==> src/rtl/genius_pkg.sv <==
// genius_pkg: shared types and constants for the Genius sequence generator.
//   - SYMBOL_W_DEF : default bits per symbol
//   - symbol_t     : symbol as stored in the preset tables
//   - mode_e       : fill source (preset 0..3, or random for codes 4..7)
//   - state_e      : fill controller states
//   - PRESETn_TAB  : 16-entry preset patterns, entry 0 in the top two bits
//   - LFSR_SEED / LFSR_TAPS : default seed and Galois tap mask
//     (x^16 + x^14 + x^13 + x^11 + 1, right-shifting form)
package genius_pkg;

  localparam int SYMBOL_W_DEF = 2;
  localparam int PRESET_LEN   = 16;

  typedef logic [SYMBOL_W_DEF-1:0] symbol_t;

  typedef enum logic [2:0] {
    PRESET0 = 3'd0,
    PRESET1 = 3'd1,
    PRESET2 = 3'd2,
    PRESET3 = 3'd3,
    RANDOM  = 3'd4
  } mode_e;

  typedef enum logic [1:0] {
    ST_IDLE = 2'd0,
    ST_FILL = 2'd1,
    ST_DONE = 2'd2
  } state_e;

  // Tables are written in playback order: the leftmost value is entry 0.
  localparam logic [31:0] PRESET0_TAB = {2'd2, 2'd1, 2'd0, 2'd1, 2'd0, 2'd2, 2'd0, 2'd2,
                                         2'd0, 2'd1, 2'd0, 2'd2, 2'd0, 2'd1, 2'd0, 2'd1};
  localparam logic [31:0] PRESET1_TAB = {2'd2, 2'd1, 2'd0, 2'd2, 2'd1, 2'd0, 2'd2, 2'd1,
                                         2'd1, 2'd0, 2'd2, 2'd0, 2'd1, 2'd2, 2'd0, 2'd1};
  localparam logic [31:0] PRESET2_TAB = {2'd0, 2'd2, 2'd1, 2'd0, 2'd2, 2'd1, 2'd1, 2'd2,
                                         2'd0, 2'd1, 2'd0, 2'd2, 2'd1, 2'd0, 2'd2, 2'd1};
  localparam logic [31:0] PRESET3_TAB = {2'd2, 2'd1, 2'd0, 2'd2, 2'd0, 2'd1, 2'd1, 2'd2,
                                         2'd0, 2'd2, 2'd1, 2'd0, 2'd0, 2'd2, 2'd1, 2'd2};

  localparam logic [15:0] LFSR_SEED = 16'hACE1;
  localparam logic [15:0] LFSR_TAPS = 16'hB400;

  // Raw preset entry; callers reduce it into their own symbol range.
  function automatic symbol_t preset_lookup(input logic [1:0] sel, input logic [3:0] idx);
    logic [31:0] tab;
    logic [3:0]  ridx;
    case (sel)
      2'd0:    tab = PRESET0_TAB;
      2'd1:    tab = PRESET1_TAB;
      2'd2:    tab = PRESET2_TAB;
      default: tab = PRESET3_TAB;
    endcase
    ridx = 4'd15 - idx;
    return tab[{ridx, 1'b0} +: 2];
  endfunction

endpackage

==> src/rtl/genius_lfsr.sv <==
// genius_lfsr: parametrised right-shifting Galois LFSR.
//   clock, reset  : clock, asynchronous active-high reset (state <= INIT)
//   load/load_val : synchronous load, takes priority over enable
//   enable        : advance one step
//   sym_bits      : low OUT_W bits of the current state
module genius_lfsr
  import genius_pkg::*;
#(
  parameter int           W     = 16,
  parameter int           OUT_W = 2,
  parameter logic [W-1:0] TAPS  = W'(LFSR_TAPS),
  parameter logic [W-1:0] INIT  = W'(LFSR_SEED)
) (
  input  logic             clock,
  input  logic             reset,
  input  logic             load,
  input  logic [W-1:0]     load_val,
  input  logic             enable,
  output logic [OUT_W-1:0] sym_bits
);

  logic [W-1:0] state;

  function automatic logic [W-1:0] galois_step(input logic [W-1:0] s);
    return (s >> 1) ^ (s[0] ? TAPS : '0);
  endfunction

  always_ff @(posedge clock or posedge reset) begin
    if (reset) begin
      state <= INIT;
    end else if (load) begin
      state <= load_val;
    end else if (enable) begin
      state <= galois_step(state);
    end
  end

  assign sym_bits = state[OUT_W-1:0];

endmodule

==> src/rtl/genius_sequence_gen.sv <==
// genius_sequence_gen: fills a DEPTH-entry symbol buffer from a preset
// pattern or a seeded LFSR on a start edge, then serves it through a
// registered indexed read port.
//   clock, reset             : clock, asynchronous active-high reset
//   start                    : level; a rising edge requests a new fill
//   mode                     : 0..3 preset pattern, 4..7 random (sampled on accept)
//   seed                     : LFSR seed for random mode, 0 selects the default
//   sequence_count           : read index
//   current_sequence_number  : symbol at sequence_count, one cycle later
//   rd_valid                 : read data comes from a completed fill
//   busy / ready             : fill in progress / buffer complete
module genius_sequence_gen
  import genius_pkg::*;
#(
  parameter int NUM_SYMBOLS = 3,
  parameter int SYMBOL_W    = SYMBOL_W_DEF,
  parameter int DEPTH       = 16,
  parameter int IDX_W       = 4,
  parameter int LFSR_W      = 16
) (
  input  logic                clock,
  input  logic                reset,
  input  logic                start,
  input  logic [2:0]          mode,
  input  logic [LFSR_W-1:0]   seed,
  input  logic [IDX_W-1:0]    sequence_count,
  output logic [SYMBOL_W-1:0] current_sequence_number,
  output logic                rd_valid,
  output logic                busy,
  output logic                ready
);

  function automatic logic [SYMBOL_W-1:0] wrap_symbol(input symbol_t raw);
    return SYMBOL_W'(int'(raw) % NUM_SYMBOLS);
  endfunction

  function automatic logic sym_in_range(input logic [SYMBOL_W-1:0] c);
    return int'(c) < NUM_SYMBOLS;
  endfunction

  state_e              state;
  logic [2:0]          mode_r;
  logic [IDX_W-1:0]    wp;
  logic                start_q;
  logic                start_q_vld;
  logic                start_edge;
  logic                accept;
  logic                is_random;
  logic [SYMBOL_W-1:0] cand;
  logic [SYMBOL_W-1:0] wr_data;
  logic                wr_en;
  logic                last_wr;
  logic [LFSR_W-1:0]   lfsr_load_val;
  logic [SYMBOL_W-1:0] seq_mem [DEPTH];

  // start_q only counts as history once it has sampled start after reset;
  // otherwise a start held high through reset would look like a fresh edge.
  assign start_edge = start & ~start_q & start_q_vld;
  assign accept     = start_edge & (state != ST_FILL);

  assign is_random     = (mode_r >= RANDOM);
  assign lfsr_load_val = (seed == '0) ? LFSR_W'(LFSR_SEED) : seed;

  genius_lfsr #(
    .W     (LFSR_W),
    .OUT_W (SYMBOL_W),
    .TAPS  (LFSR_W'(LFSR_TAPS)),
    .INIT  (LFSR_W'(LFSR_SEED))
  ) u_lfsr (
    .clock    (clock),
    .reset    (reset),
    .load     (accept),
    .load_val (lfsr_load_val),
    .enable   ((state == ST_FILL) & is_random),
    .sym_bits (cand)
  );

  // Presets repeat every 16 entries for deeper buffers.
  assign wr_data = is_random ? cand : wrap_symbol(preset_lookup(mode_r[1:0], 4'(wp)));
  assign wr_en   = (state == ST_FILL) & (~is_random | sym_in_range(cand));
  assign last_wr = wr_en & (wp == IDX_W'(DEPTH - 1));

  // Fill controller
  always_ff @(posedge clock or posedge reset) begin
    if (reset) begin
      state       <= ST_IDLE;
      start_q     <= 1'b0;
      start_q_vld <= 1'b0;
      mode_r      <= '0;
      wp          <= '0;
      busy        <= 1'b0;
      ready       <= 1'b0;
    end else begin
      start_q     <= start;
      start_q_vld <= 1'b1;
      case (state)
        ST_IDLE, ST_DONE: begin
          if (accept) begin
            mode_r <= mode;
            wp     <= '0;
            busy   <= 1'b1;
            ready  <= 1'b0;
            state  <= ST_FILL;
          end
        end
        ST_FILL: begin
          // wp parks on the last entry instead of wrapping over old data.
          if (last_wr) begin
            busy  <= 1'b0;
            ready <= 1'b1;
            state <= ST_DONE;
          end else if (wr_en) begin
            wp <= wp + 1'b1;
          end
        end
        default: state <= ST_IDLE;
      endcase
    end
  end

  always_ff @(posedge clock) begin
    if (wr_en) begin
      seq_mem[wp] <= wr_data;
    end
  end

  // Read stage: one-cycle registered lookup, gated by ready
  always_ff @(posedge clock or posedge reset) begin
    if (reset) begin
      current_sequence_number <= '0;
      rd_valid                <= 1'b0;
    end else begin
      current_sequence_number <= ready ? seq_mem[sequence_count] : '0;
      rd_valid                <= ready;
    end
  end

endmodule

==> config.mk <==
export PLATFORM = ihp-sg13g2
export DESIGN_NAME = genius_sequence_gen
export DESIGN_NICKNAME = d
export VERILOG_FILES = /design/src/rtl/genius_pkg.sv /design/src/rtl/genius_lfsr.sv /design/src/rtl/genius_sequence_gen.sv
export SDC_FILE = /design/constraint.sdc
export NUM_CORES = 1
export LEC_CHECK = 0
export BUFFER_PORTS_ARGS = -buffer_cell sg13g2_buf_2
export CORE_UTILIZATION = 60
export DETAILED_ROUTE_END_ITERATION = 8
export GPL_TIMING_DRIVEN = 0
export PLACE_DENSITY = 0.82
export SLEW_MARGIN = 20
export SYNTH_ARGS = -nofsm -noshare
export SYNTH_HDL_FRONTEND = slang
export SYNTH_HIERARCHICAL = 1
export SYNTH_SLANG_ARGS = --single-unit
==> constraint.sdc <==
create_clock -name clock -period 1.7 [get_ports clock]
set_clock_uncertainty 0.2 [all_clocks]
set_input_delay 0.17 -clock clock [delete_from_list [all_inputs] [get_ports clock]]
set_output_delay 0.17 -clock clock [all_outputs]
set_load 0.05 [all_outputs]
After elaboration in Yosys (flattened, before gate mapping)
Memory sizes are Yosys's and may differ from the RTL's.
Cells that the tools add are included.
{"block": "word_totals", "reg_bits": 32, "ram_bits": 32, "in_bits": 26, "out_inout_bits": 5, "word_cells": 69, "n_memories": 1}
{"block": "op_classes", "n_addsub": 2, "div": 1, "order_cmp": 2, "eq_ne": 10, "shift": 1, "mux": 22, "n_bitwise": 10, "n_reduce_logical": 10}
{"name": "seq_mem", "words": 16, "width": 2, "read_ports": 1, "rd_clocked_by_memory_dff": 0, "write_ports": 1, "line_no": "genius_sequence_gen.sv:54", "text": "logic [SYMBOL_W-1:0] seq_mem [DEPTH];"}
{"cell": "case mux 32 bit (3 select lines)", "count": 1}
{"cell": "two-way mux 16 bit", "count": 4}
{"cell": "modulo 3 x 3 -> 32 bit, second input constant", "count": 1}
{"cell": "variable part select 32 x 6 -> 2 bit", "count": 1}
{"cell": "logical NOT 16 bit", "count": 1}
{"cell": "XOR 15 x 16 -> 16 bit", "count": 1}
{"cell": "two-way mux 4 bit", "count": 3}
{"cell": "two-way mux 2 bit", "count": 4}
{"cell": "inequality test 2 bit, second input constant", "count": 4}
{"cell": "case mux 4 bit (2 select lines)", "count": 1}
{"cell": "AND 1 bit", "count": 6}
{"cell": "two-way mux 1 bit", "count": 6}
{"cell": "adder 4 x 1 -> 4 bit, second input constant", "count": 1}
{"cell": "equality test 2 x 1 -> 1 bit, second input constant", "count": 2}
{"cell": "equality test 2 bit, second input constant", "count": 2}
{"cell": "equality test 4 bit, second input constant", "count": 1}
{"cell": "logical NOT 2 bit", "count": 2}
{"cell": "case mux 1 bit (2 select lines)", "count": 2}
{"cell": "case mux 2 bit (2 select lines)", "count": 1}
{"cell": "AND reduction 2 bit", "count": 2}
{"cell": "AND reduction 4 bit", "count": 1}
{"cell": "nonzero test 2 bit", "count": 2}
{"cell": "subtractor 4 bit, first input constant", "count": 1}
{"cell": "greater-or-equal comparator 3 bit, second input constant", "count": 1}
{"cell": "other kinds (6)", "count": 7}

Longest topological paths before layout
Gate-level depths: netlist of the first run.
{"block": "logic_depth", "word_depth": 7, "ltp_mapped": 9, "mapped_depth_nobuf": 6}

By module
The synthesis of the first run kept the hierarchy.
{"mod": "genius_sequence_gen", "n_inst": 1, "cells_per_inst": 296, "area_each_um2": 5267.1, "seq_area_each_um2": 2351.5}
{"mod": "genius_lfsr", "n_inst": 1, "cells_per_inst": 89, "area_each_um2": 1540.4, "seq_area_each_um2": 783.8}

Worst setup path after synthesis of the first run
Ideal clock, no wire load.
{"block": "synth_timing", "path_kind": "flip-flop to flip-flop", "from": "register u_lfsr.state[0]", "to": "memory seq_mem[11][1] in the netlist's numbering", "setup_time_ps": 122, "t_arrival_ps": 1028, "required_time_ps": 1378, "path_slack_ps": 350, "stages_incl_launch_ff": 9, "path_buffers": 3, "period_less_slack_ps": 1350, "cell_sequence": "dfrbpq_1 inv_1 buf_1 nand3_1 buf_2 buf_4 nand3_1 nor2b_1 mux2_1"}
{"block": "synth_via", "elab_chain_cells": 5}
{"item": "from (decl)", "line_no": "genius_lfsr.sv:22", "text": "logic [W-1:0] state;"}
{"item": "from (signal assigned)", "line_no": "genius_lfsr.sv:32", "text": "state <= load_val;"}
{"item": "from (signal assigned)", "line_no": "genius_lfsr.sv:34", "text": "state <= galois_step(state);"}
{"item": "< comparator 2 bit", "line_no": "genius_sequence_gen.sv:38", "text": "return int'(c) < NUM_SYMBOLS;"}
{"item": "bitwise OR 1 bit", "line_no": "genius_sequence_gen.sv:80", "text": "assign wr_en = (state == ST_FILL) & (~is_random | sym_in_range(cand));"}
{"item": "AND 1 bit", "line_no": "genius_sequence_gen.sv:80"}
{"item": "two-way mux 1 bit", "line_no": "genius_sequence_gen.sv:122", "text": "if (wr_en) begin"}
{"item": "two-way mux 1 bit (not written as such)", "line_no": "genius_sequence_gen.sv:123", "text": "seq_mem[wp] <= wr_data;"}
{"item": "to (decl)", "line_no": "genius_sequence_gen.sv:54"}
Every way passes these cells.

Worst setup path in the final report of the first run
{"block": "layout_timing", "from": "register u_lfsr.state[0]", "to": "memory seq_mem[13][0] in the netlist's numbering"}
{"block": "layout_via", "elab_chain_cells": 5, "elab_cells_between_ends": 6, "cone_classes": "order compare (1); mux (3); bitwise (2)"}
{"item": "< comparator 2 bit", "line_no": "genius_sequence_gen.sv:38"}
{"item": "bitwise OR 1 bit", "line_no": "genius_sequence_gen.sv:80"}
{"item": "AND 1 bit", "line_no": "genius_sequence_gen.sv:80"}
{"item": "two-way mux 1 bit", "line_no": "genius_sequence_gen.sv:122"}
{"item": "two-way mux 1 bit (not written as such)", "line_no": "genius_sequence_gen.sv:123"}
Parallel ways exist; a longest one is shown, timed or not.

==> results.cfg, run 1 <==
[status]
status = complete, but fails checks
failed_checks = max-fanout violations, negative setup slack

[die]
ioPinCount = 31
fp.dieArea_um2 = 20000
num_rows = 27
die_x_um = 142
initial_core_util_pct = 62.9
tapCellCount = 0
fp.coreArea_um2 = 10800
die_y_um = 142

[clock_tree]
cts-root-to-sink-buffers = 2
cts-htree-levels = 4
root_buffer = buf_4
clkSinkCount = 64
cts_made_buffers = 17
clk_pin_slew_worst_paths_ps = 30
insertion_delay_ps = 330
cts_tree = done

[drt]
detail_route.wirelength_um = 15400
remaining_drc_errors = 0
vias_per_cell = 6.86
detailroute.via_count = 3613
antenna_left = 0
route.detailed.wl_per_inst_um = 29.3
drt-pass1-iter-count = 5
initialDrtViolationCount = 510

[sta]
slew_violations = 0
finalCriticalPeriod_ps = 1770
setup_viol = 1
maxSlewHeadroom_pct = 80.5
drv_fanout = 1
setup_ws_ps = -65.1
slew_at_the_pin_closest_to_its_max_slew_limit_ps = 490
min_period_over_period_pct = 104
hold_viol = 0
finalHoldWorstSlack_ps = 49.9
maximum_clock_rate_mhz = 567

[synthesis]
yosysTopAreaCell = dfrbpq_1
postSynthCellCount = 385
synthesis.area_um2 = 6810
postSynth.topFlopCell = dfrbpq_1
yosys-top-cells-area = dfrbpq_1, mux4_1, o21ai_1
simple_gate_fraction_of_synth_area_pct = 21.4
synth-seq-cells = 64
ys_types = 35
synth_comb_area_leader = simple AND/OR/NAND/NOR gates
synth-compound-area-share_pct = 13.1
syn-mean-instance-area_um2 = 17.7
synth_mux_area_share_pct = 9.60
yosysSeqAreaShare_pct = 46.1
ys_warn_count = 4
synth_xor_area_share_pct = 0.853
yosysTopAreaCellShare_pct = 46.1

[pwr]
p_int_uw = 5040
power.density_cell_area_nw_per_um2 = 848
clkPwrFrac_pct = 15.6
power_switching_share_pct = 29.9
pwr-share-seq_pct = 44.2
irDropWorstVdd_mv = 8.29
cellLeakagePower_uw = 0.222
net_switching_power_figure_uw = 2150
power_frac_comb_pct = 40.3

[global_route]
grt.total_usage_pct = 10.4
globalRoutemetal2Util_pct = 27.8
antenna_violations_before_repair = 0
grt_pass1_wl_um = 23200
gr-usage-metal3_pct = 14.5
metal4_usage_pct = 1.07
grt_busiest_layer = Metal2
grt_overflow = 0
first_global_vias = 3391
pin_count_of_the_biggest_net_entering_global_routing = 17

[placement]
detailedPlacementHpwl_um = 10400
port_buffers = 28
gp_weighted_congestion = 0.495

[critical_path]
timing.critical_path.arrival_ps = 1780
crit_required_ps = 1710
worstSetupEndpointType = flop
critical_path_peak_fanout = 8
category_of_the_critical_setup_timing_path = flop to flop
cp_startpoint_kind = flop

[finish]
synthToLayoutAreaGrowth_pct = 24.6
fin_nets = 555
layout-drive-gt1-share_pct = 19.9
diodes = 0
post-route-util_pct = 78.4

[flow_run]
max_cap_violations = 0

[worst_hold_path]
hp-class = flop to flop
## kinds of logic after synthesis
group                     Yosys count
AOI/OAI and AO/OA                  85
muxes                              25
and+or+nand+nor                   163
buffers and inverters              43
other                               1
DFF                                64
xor gates and xnor gates            4
## power by group through the flow
stage | registers [uW] | clock network (uW) | logic (uW)
floorplan | 3150 | 0 | 1910
global placement | 3150 | 0 | 2380
detailed placement | 3180 | 0 | 2580
CTS | 3160 | 1130 | 2710
global route | 3220 | 1190 | 3100
finish | 3180 | 1120 | 2900
## layer usage
layer	part of all wire, %	wire [um]
Metal3	37	5770
Metal2	52	8040
Metal5	0.40	62
Metal4	10	1580
## layout make-up
cell class              count  area (um^2)
flip-flops and latches     64         3140
multi-input cells         277         3070
fillers                   411         2340
repair buffers             93         1030
plain buffers              30          537
clock buffers              17          392
tie cells                  33          240
inverters                  13         70.8
## registers in the layout, indices dropped and copies added (netlist names), 2 cells and up
signal,count
state,2
wp,4
seq_mem,32
current_sequence_number,2
u_lfsr/state,16
mode_r,3
## final timing paths
check                                start  cells past startpoint             end  slack (ps)
setup / recovery           u_lfsr/state[0]                     11  seq_mem[13][0]         -70
hold / removal                       ready                      0        rd_valid          50
setup reg to reg           u_lfsr/state[0]                     11  seq_mem[13][0]         -70
hold reg to reg                      ready                      0        rd_valid          50
max in group asynchronous            reset                      5     start_q_vld         450
min in group asynchronous            reset                      3           wp[3]         270
## cell usage in the layout (no fill, tap or decap), types with 14 or more instances in the layout
master / count
buf_1: 27
dlygate4sd3_1: 24
a21oi_1: 14
nand4_1: 20
o21ai_1: 40
a21o_1: 19
tiehi: 33
nand2_1: 36
buf_8: 25
nor2_1: 31
buf_2: 49
nand2b_1: 14
dfrbpq_1: 61
mux2_1: 15
## critical path: stages (launching register included)
cell and delay, ps:
dfrbpq_2 200, inv_1 40, buf_1 90, nand3_1 60
buf_2 100, buf_4 120, buf_4 100, buf_2 120
nand4_1 250, nand2_1 140, o21ai_1 90, a21o_1 130
## cells in the mapped netlist, types with 4 or more instances
| master | count |
|---|---|
| and2_1 | 14 |
| nor2b_1 | 13 |
| mux4_1 | 10 |
| a21o_1 | 19 |
| inv_1 | 13 |
| buf_16 | 4 |
| o21ai_1 | 40 |
| nand3_1 | 9 |
| a21oi_1 | 14 |
| nor2b_2 | 5 |
| buf_8 | 8 |
| nand2_1 | 36 |
| buf_2 | 6 |
| nand2b_1 | 14 |
| a221oi_1 | 8 |
| nor4_1 | 4 |
| mux2_1 | 15 |
| buf_1 | 9 |
| dfrbpq_1 | 64 |
| nand4_1 | 20 |
| nor2_1 | 32 |
## metrics by stage
stage                     setup TNS (ps)  worst slack, ps  std cells  power (uW)  area, um^2
after CTS                              0             20.5        516        7000        8350
after global routing                -339             -139        527        7510        8480
after floorplan                        0              350        417        5060        7040
after detailed placement           -4490             -310        470        5760        7480
final                              -65.1            -65.1        527        7190        8480
after global placement                 0              127        445        5530        7290
## repair_timing
item / CTS / global route
endpoints found under the hold margin: 25 / 0
pin swaps: 3 / 7
gates resized for setup: 14 / 11
hold buffers: 24 / 0
setup buffers: 5 / 11
setup endpoints to repair: 37 / 33
Power figures use the tool's default switching activity.
==> inputs of run 2 (changes only) <==
ABC_AREA = 1   (was not set)
==> results.cfg, run 2 <==
[pwr]
cellLeakagePower_uw = 0.216
p_int_uw = 4510
power_frac_comb_pct = 33.5
clkPwrFrac_pct = 17.4
irDropWorstVdd_mv = 8.69
power_switching_share_pct = 29.6
power.density_cell_area_nw_per_um2 = 796
net_switching_power_figure_uw = 1890
pwr-share-seq_pct = 49.1

[die]
ioPinCount = 31
fp.coreArea_um2 = 10600
fp.dieArea_um2 = 19500
die_y_um = 140
die_x_um = 140
initial_core_util_pct = 61.6
tapCellCount = 0
num_rows = 27

[finish]
post-route-cell-area_um2 = 8050
synthToLayoutAreaGrowth_pct = 22.8
final_common_cell = nand2_1
fin_nets = 622
max_ffs_per_register = 32
reg_top3 = seq_mem: 32 flops, u_lfsr/state: 16 flops, wp: 4 flops
regMostFlops = seq_mem
commonest_cells_after_routing_fill_and_taps_aside = nand2_1, nand3_1, dfrbpq_1
layout-drive-gt1-share_pct = 15.3
diodes = 0
post-route-util_pct = 75.7
final_std_cells_w_o_fill = 594

[synthesis]
syn-mean-instance-area_um2 = 14.0
yosys-top-cells-area = dfrbpq_1, nand2_1, nand3_1
yosysTopAreaCellShare_pct = 47.8
yosysSeqAreaShare_pct = 47.8
ys_warn_count = 4
synth.cells.most_frequent = nand2_1, nand3_1, dfrbpq_1, nand2b_1, inv_1
synthesis.area_um2 = 6550
yosysTopAreaCell = dfrbpq_1
postSynth.topFlopCell = dfrbpq_1
postSynthCellCount = 469
synth-seq-cells = 64
ys_types = 27
synth_most_common_cell = nand2_1

[global_route]
antenna_violations_before_repair = 0
pin_count_of_the_biggest_net_entering_global_routing = 17
metal4_usage_pct = 0.192
gr-usage-metal3_pct = 13.6
grt_pass1_wl_um = 21200
globalRoutemetal2Util_pct = 26.3
grt_busiest_layer = Metal2
first_global_vias = 3324
grt_overflow = 0
grt.total_usage_pct = 9.62

[clock_tree]
cts-htree-levels = 4
cts_made_buffers = 17
cts-root-to-sink-buffers = 2
clk_pin_slew_worst_paths_ps = 30
clkSinkCount = 64
root_buffer = buf_4
cts_tree = done
insertion_delay_ps = 330

[sta]
hold_viol = 0
finalHoldWorstSlack_ps = 34.6
setup_tns_ps = 0
maximum_clock_rate_mhz = 612
finalCriticalPeriod_ps = 1630
maxSlewHeadroom_pct = 89.4
setup_viol = 0
slew_violations = 0
min_period_over_period_pct = 96.1
slew_at_the_pin_closest_to_its_max_slew_limit_ps = 266
drv_fanout = 1

[drt]
initialDrtViolationCount = 316
antenna_left = 0
detailroute.via_count = 3511
metal3_length_um = 5080
route.detailed.wl_per_inst_um = 22.0
drt-pass1-iter-count = 5
vias_per_cell = 5.91
route.layer.metal2.wl_um = 6970
remaining_drc_errors = 0
detailroute.wirelength.metal4_um = 954
detail_route.wirelength_um = 13100

[critical_path]
category_of_the_critical_setup_timing_path = input pin to flop
worstReg2RegEnd = seq_mem[8][0]
crit_required_ps = 1710
cp_startpoint_kind = input pin
timing.critical_path.arrival_ps = 1640
rrSetupSlack_ps = 120
critical_path_peak_fanout = 8
rr_startpoint = wp[1]
worstSetupEndpointType = flop
rr_worst_depth = 15

[status]
failed_checks = max-fanout violations
status = complete, but fails checks

[placement]
port_buffers = 30
gp_weighted_congestion = 0.490
post-place-cells = 548
placement.cell_area_um2 = 7180
detailedPlacementHpwl_um = 9490

[worst_hold_path]
worst_hold_endpoint = rd_valid
worst_hold_path.num_cells = 0
hp-class = flop to flop
hold_start = ready

[flow_run]
max_cap_violations = 0
==> run 2: area by class of cell <==
| class | instances | area, um^2 |
|---|---|---|
| Tie cell | 33 | 240 |
| Clock buffer | 17 | 392 |
| Timing Repair Buffer | 76 | 853 |
| Buffer | 15 | 209 |
| Inverter | 47 | 287 |
| Fill cell | 479 | 2590 |
| Sequential cell | 64 | 3140 |
| Multi-Input combinational cell | 342 | 2930 |
==> run 2: stage by stage <==
step / setup WS, ps / total power, uW
finish: 65.7 / 6400
global route: -21.3 / 6760
CTS: 44.0 / 6320
detailed placement: -229 / 5130
global placement: 225 / 4980
floorplan: 421 / 4570
==> run 2: worst max-delay path by stage <==
| stage | startpoint | endpoint | slack (ps) | depth (start not counted) |
|---|---|---|---|---|
| 3_5_place_dp | wp[1] | seq_mem[1][0] | -230 | 15 |
| 3_3_place_gp | mode_r[1] | seq_mem[15][0] | 220 | 13 |
| 6_report | sequence_count[2] | current_sequence_number[1] | 70 | 11 |
| 2_1_floorplan | wp[1] | seq_mem[15][0] | 420 | 13 |
| 4_1_cts | mode_r[0] | seq_mem[15][1] | 40 | 10 |
| 5_1_grt | wp[1] | seq_mem[11][0] | -20 | 13 |
==> run 2: routing by layer <==
layer	share of wire, %	vias to the layer above
Metal1	-	1761
Metal2	53	1572
Metal3	39	171
Metal4	7.3	7
Metal5	0.48	-
==> run 2: timing repair <==
| item | 4_1_cts | 5_1_grt |
|---|---|---|
| setup buffers | 1 | 3 |
| resized for setup | 3 | 7 |
| pin swaps | 0 | 2 |
| hold endpoints to repair | 25 | 0 |
| hold buffers | 25 | 0 |
| endpoints found under the setup margin | 8 | 32 |
==> run 2: kinds of logic after synthesis <==
kind of cell	share of synthesized area [%]
and+or+nand+nor	39.6
DFF	47.8
buffers and inverters	7.53
AOI/OAI and AO/OA	3.99
xor gates and xnor gates	0.886
other	0.111
==> run 2: worst max-delay path, cell delays in order <==
cell	delay [ps]
buf_2	80
inv_1	70
buf_1	180
buf_1	150
buf_1	200
a21oi_1	110
o21ai_1	60
nand3_1	120
nand3_1	60
dlygate4sd3_1	370
a21oi_1	60
==> run 2: power groups by stage <==
stage	clock, uW	combinational [uW]	sequential [uW]
3_3_place_gp	0	1850	3140
3_5_place_dp	0	1970	3160
5_1_grt	1190	2380	3190
2_1_floorplan	0	1430	3130
6_report	1110	2150	3150
4_1_cts	1130	2050	3140
==> inputs of run 3 (changes only) <==
ABC_AREA = not set   (was 1)
clock period = 1.63 ns   (was 1.7 ns; I/O delays follow)
==> results.cfg, run 3 (synthesis gave the netlist of run 1 again) <==
[global_route]
pin_count_of_the_biggest_net_entering_global_routing = 17
grt_overflow = 0
antenna_violations_before_repair = 0
grt.total_usage_pct = 10.5
grt_pass1_wl_um = 23500
first_global_vias = 3410

[critical_path]
worst_path_dominant_cell_family = buffers and inverters
worstSetupEndpointType = flop
critical_path.n_buffers_inverters = 5
timing.critical_path.arrival_ps = 1580
worst_path_cell_trace = buf_8, buf_2, nor2b_1, nand4_1, nand4_1, and2_1, buf_4, buf_8, buf_4, a21o_1
critical_path.slowest_cell = dfrbpq_1
category_of_the_critical_setup_timing_path = flop to flop
crit_required_ps = 1640
cp_startpoint_kind = flop
largest_stage_delay_on_the_critical_path_ps = 180
critical_path_peak_fanout = 8

[sta]
finalCriticalPeriod_ps = 1570
slew_violations = 0
hold_viol = 0
min_period_over_period_pct = 96.2
maximum_clock_rate_mhz = 638
setup_viol = 0
maxSlewHeadroom_pct = 80.7
slew_at_the_pin_closest_to_its_max_slew_limit_ps = 484
drv_fanout = 1

[finish]
reg_top3 = seq_mem: 32 flops, u_lfsr/state: 16 flops, wp: 4 flops
post-route-cell-area_um2 = 8590
max_ffs_per_register = 32
synthToLayoutAreaGrowth_pct = 26.2
diodes = 0
post-route-util_pct = 79.3
fillerInstances = 396
layout-drive-gt1-share_pct = 21.5
layout.area.seq_um2 = 3140
multi_input_comb_area_um2 = 3080
regMostFlops = seq_mem
final_common_cell = dfrbpq_1
final_std_cells_w_o_fill = 531
fin_nets = 559
commonest_cells_after_routing_fill_and_taps_aside = dfrbpq_1, buf_2, o21ai_1

[status]
failed_checks = max-fanout violations
status = complete, but fails checks

[die]
fp.dieArea_um2 = 20000
ioPinCount = 31
tapCellCount = 0
die_x_um = 142
num_rows = 27
fp.coreArea_um2 = 10800
die_y_um = 142
initial_core_util_pct = 62.9

[placement]
port_buffers = 28
gp_weighted_congestion = 0.495
placement.cell_area_um2 = 7480
post-place-cells = 470
detailedPlacementHpwl_um = 10400

[drt]
vias_per_cell = 6.69
remaining_drc_errors = 0
detailroute.via_count = 3552
detail_route.wirelength_um = 15000
antenna_left = 0
drt-pass1-iter-count = 4
route.detailed.wl_per_inst_um = 28.2
initialDrtViolationCount = 357

[pwr]
power.density_cell_area_nw_per_um2 = 879
cellLeakagePower_uw = 0.219
irDropWorstVdd_mv = 9.27

[worst_hold_path]
hp-class = flop to flop

[clock_tree]
root_buffer = buf_4
clk_pin_slew_worst_paths_ps = 30
insertion_delay_ps = 330
cts-htree-levels = 4
cts_made_buffers = 17
cts_tree = done
cts-root-to-sink-buffers = 2
clkSinkCount = 64

[flow_run]
max_cap_violations = 0
## run 3: changes by cell type in the layout (fill, tap and decap cells not counted), sizes merged, moves of 27 or more
| cell | delta |
|---|---|
| nand2 | -109 |
| nand3 | -60 |
| buf | +37 |
| nand2b | -35 |
| inv | -34 |
| o21ai | +27 |
## run 3: path summary, 6_finish.rpt
| kind | from | end | slack (ps) | cells after the start |
|---|---|---|---|---|
| max | mode_r[0] | seq_mem[5][0] | 60 | 10 |
| min | ready | rd_valid | 50 | 0 |
| max reg2reg | mode_r[0] | seq_mem[5][0] | 60 | 10 |
| min reg2reg | ready | rd_valid | 50 | 0 |
| max in group asynchronous | reset | start_q_vld | 380 | 5 |
| min in group asynchronous | reset | wp[3] | 260 | 3 |
## run 3: power breakdown
| group | internal [uW] | total (uW) | switching [uW] |
|---|---|---|---|
| registers | 3040 | 3300 | 262 |
| clock network | 738 | 1160 | 426 |
| logic | 1540 | 3080 | 1540 |
## run 3: per-stage QoR
stage	hold slack, ps	setup WS, ps	TNS, ps	power, uW
6_report	50.1	61.5	0	7550
5_1_grt	73.7	-21.2	-62.8	7900
4_1_cts	52.4	9.26	0	7330
3_5_place_dp	44.1	-380	-7140	6010
3_3_place_gp	40.0	57.5	0	5770
2_1_floorplan	-4.77	280	0	5280
## run 3: cell type report
| cell class | count | share of cell area, % |
|---|---|---|
| Buffer | 30 | 6.25 |
| Timing Repair Buffer | 97 | 13.2 |
| Tie cell | 33 | 2.79 |
| Multi-Input combinational cell | 277 | 35.8 |
| Sequential cell | 64 | 36.6 |
| Inverter | 13 | 0.845 |
| Clock buffer | 17 | 4.56 |
## run 3: repair_timing
action	in CTS	in global routing
setup buffers	7	13
hold buffers	24	0
pin swaps	5	8
gates resized for setup	21	17
endpoints found under the hold margin	25	0
setup endpoints to repair	41	42
## run 3: layer usage
metal	vias to the layer above	global-route usage (%)	wire length, um
Metal3	227	14.7	5860
Metal4	0	0.837	1270
Metal2	1648	28.3	7850
Metal1	1677	-	-
Metal5	-	0	0
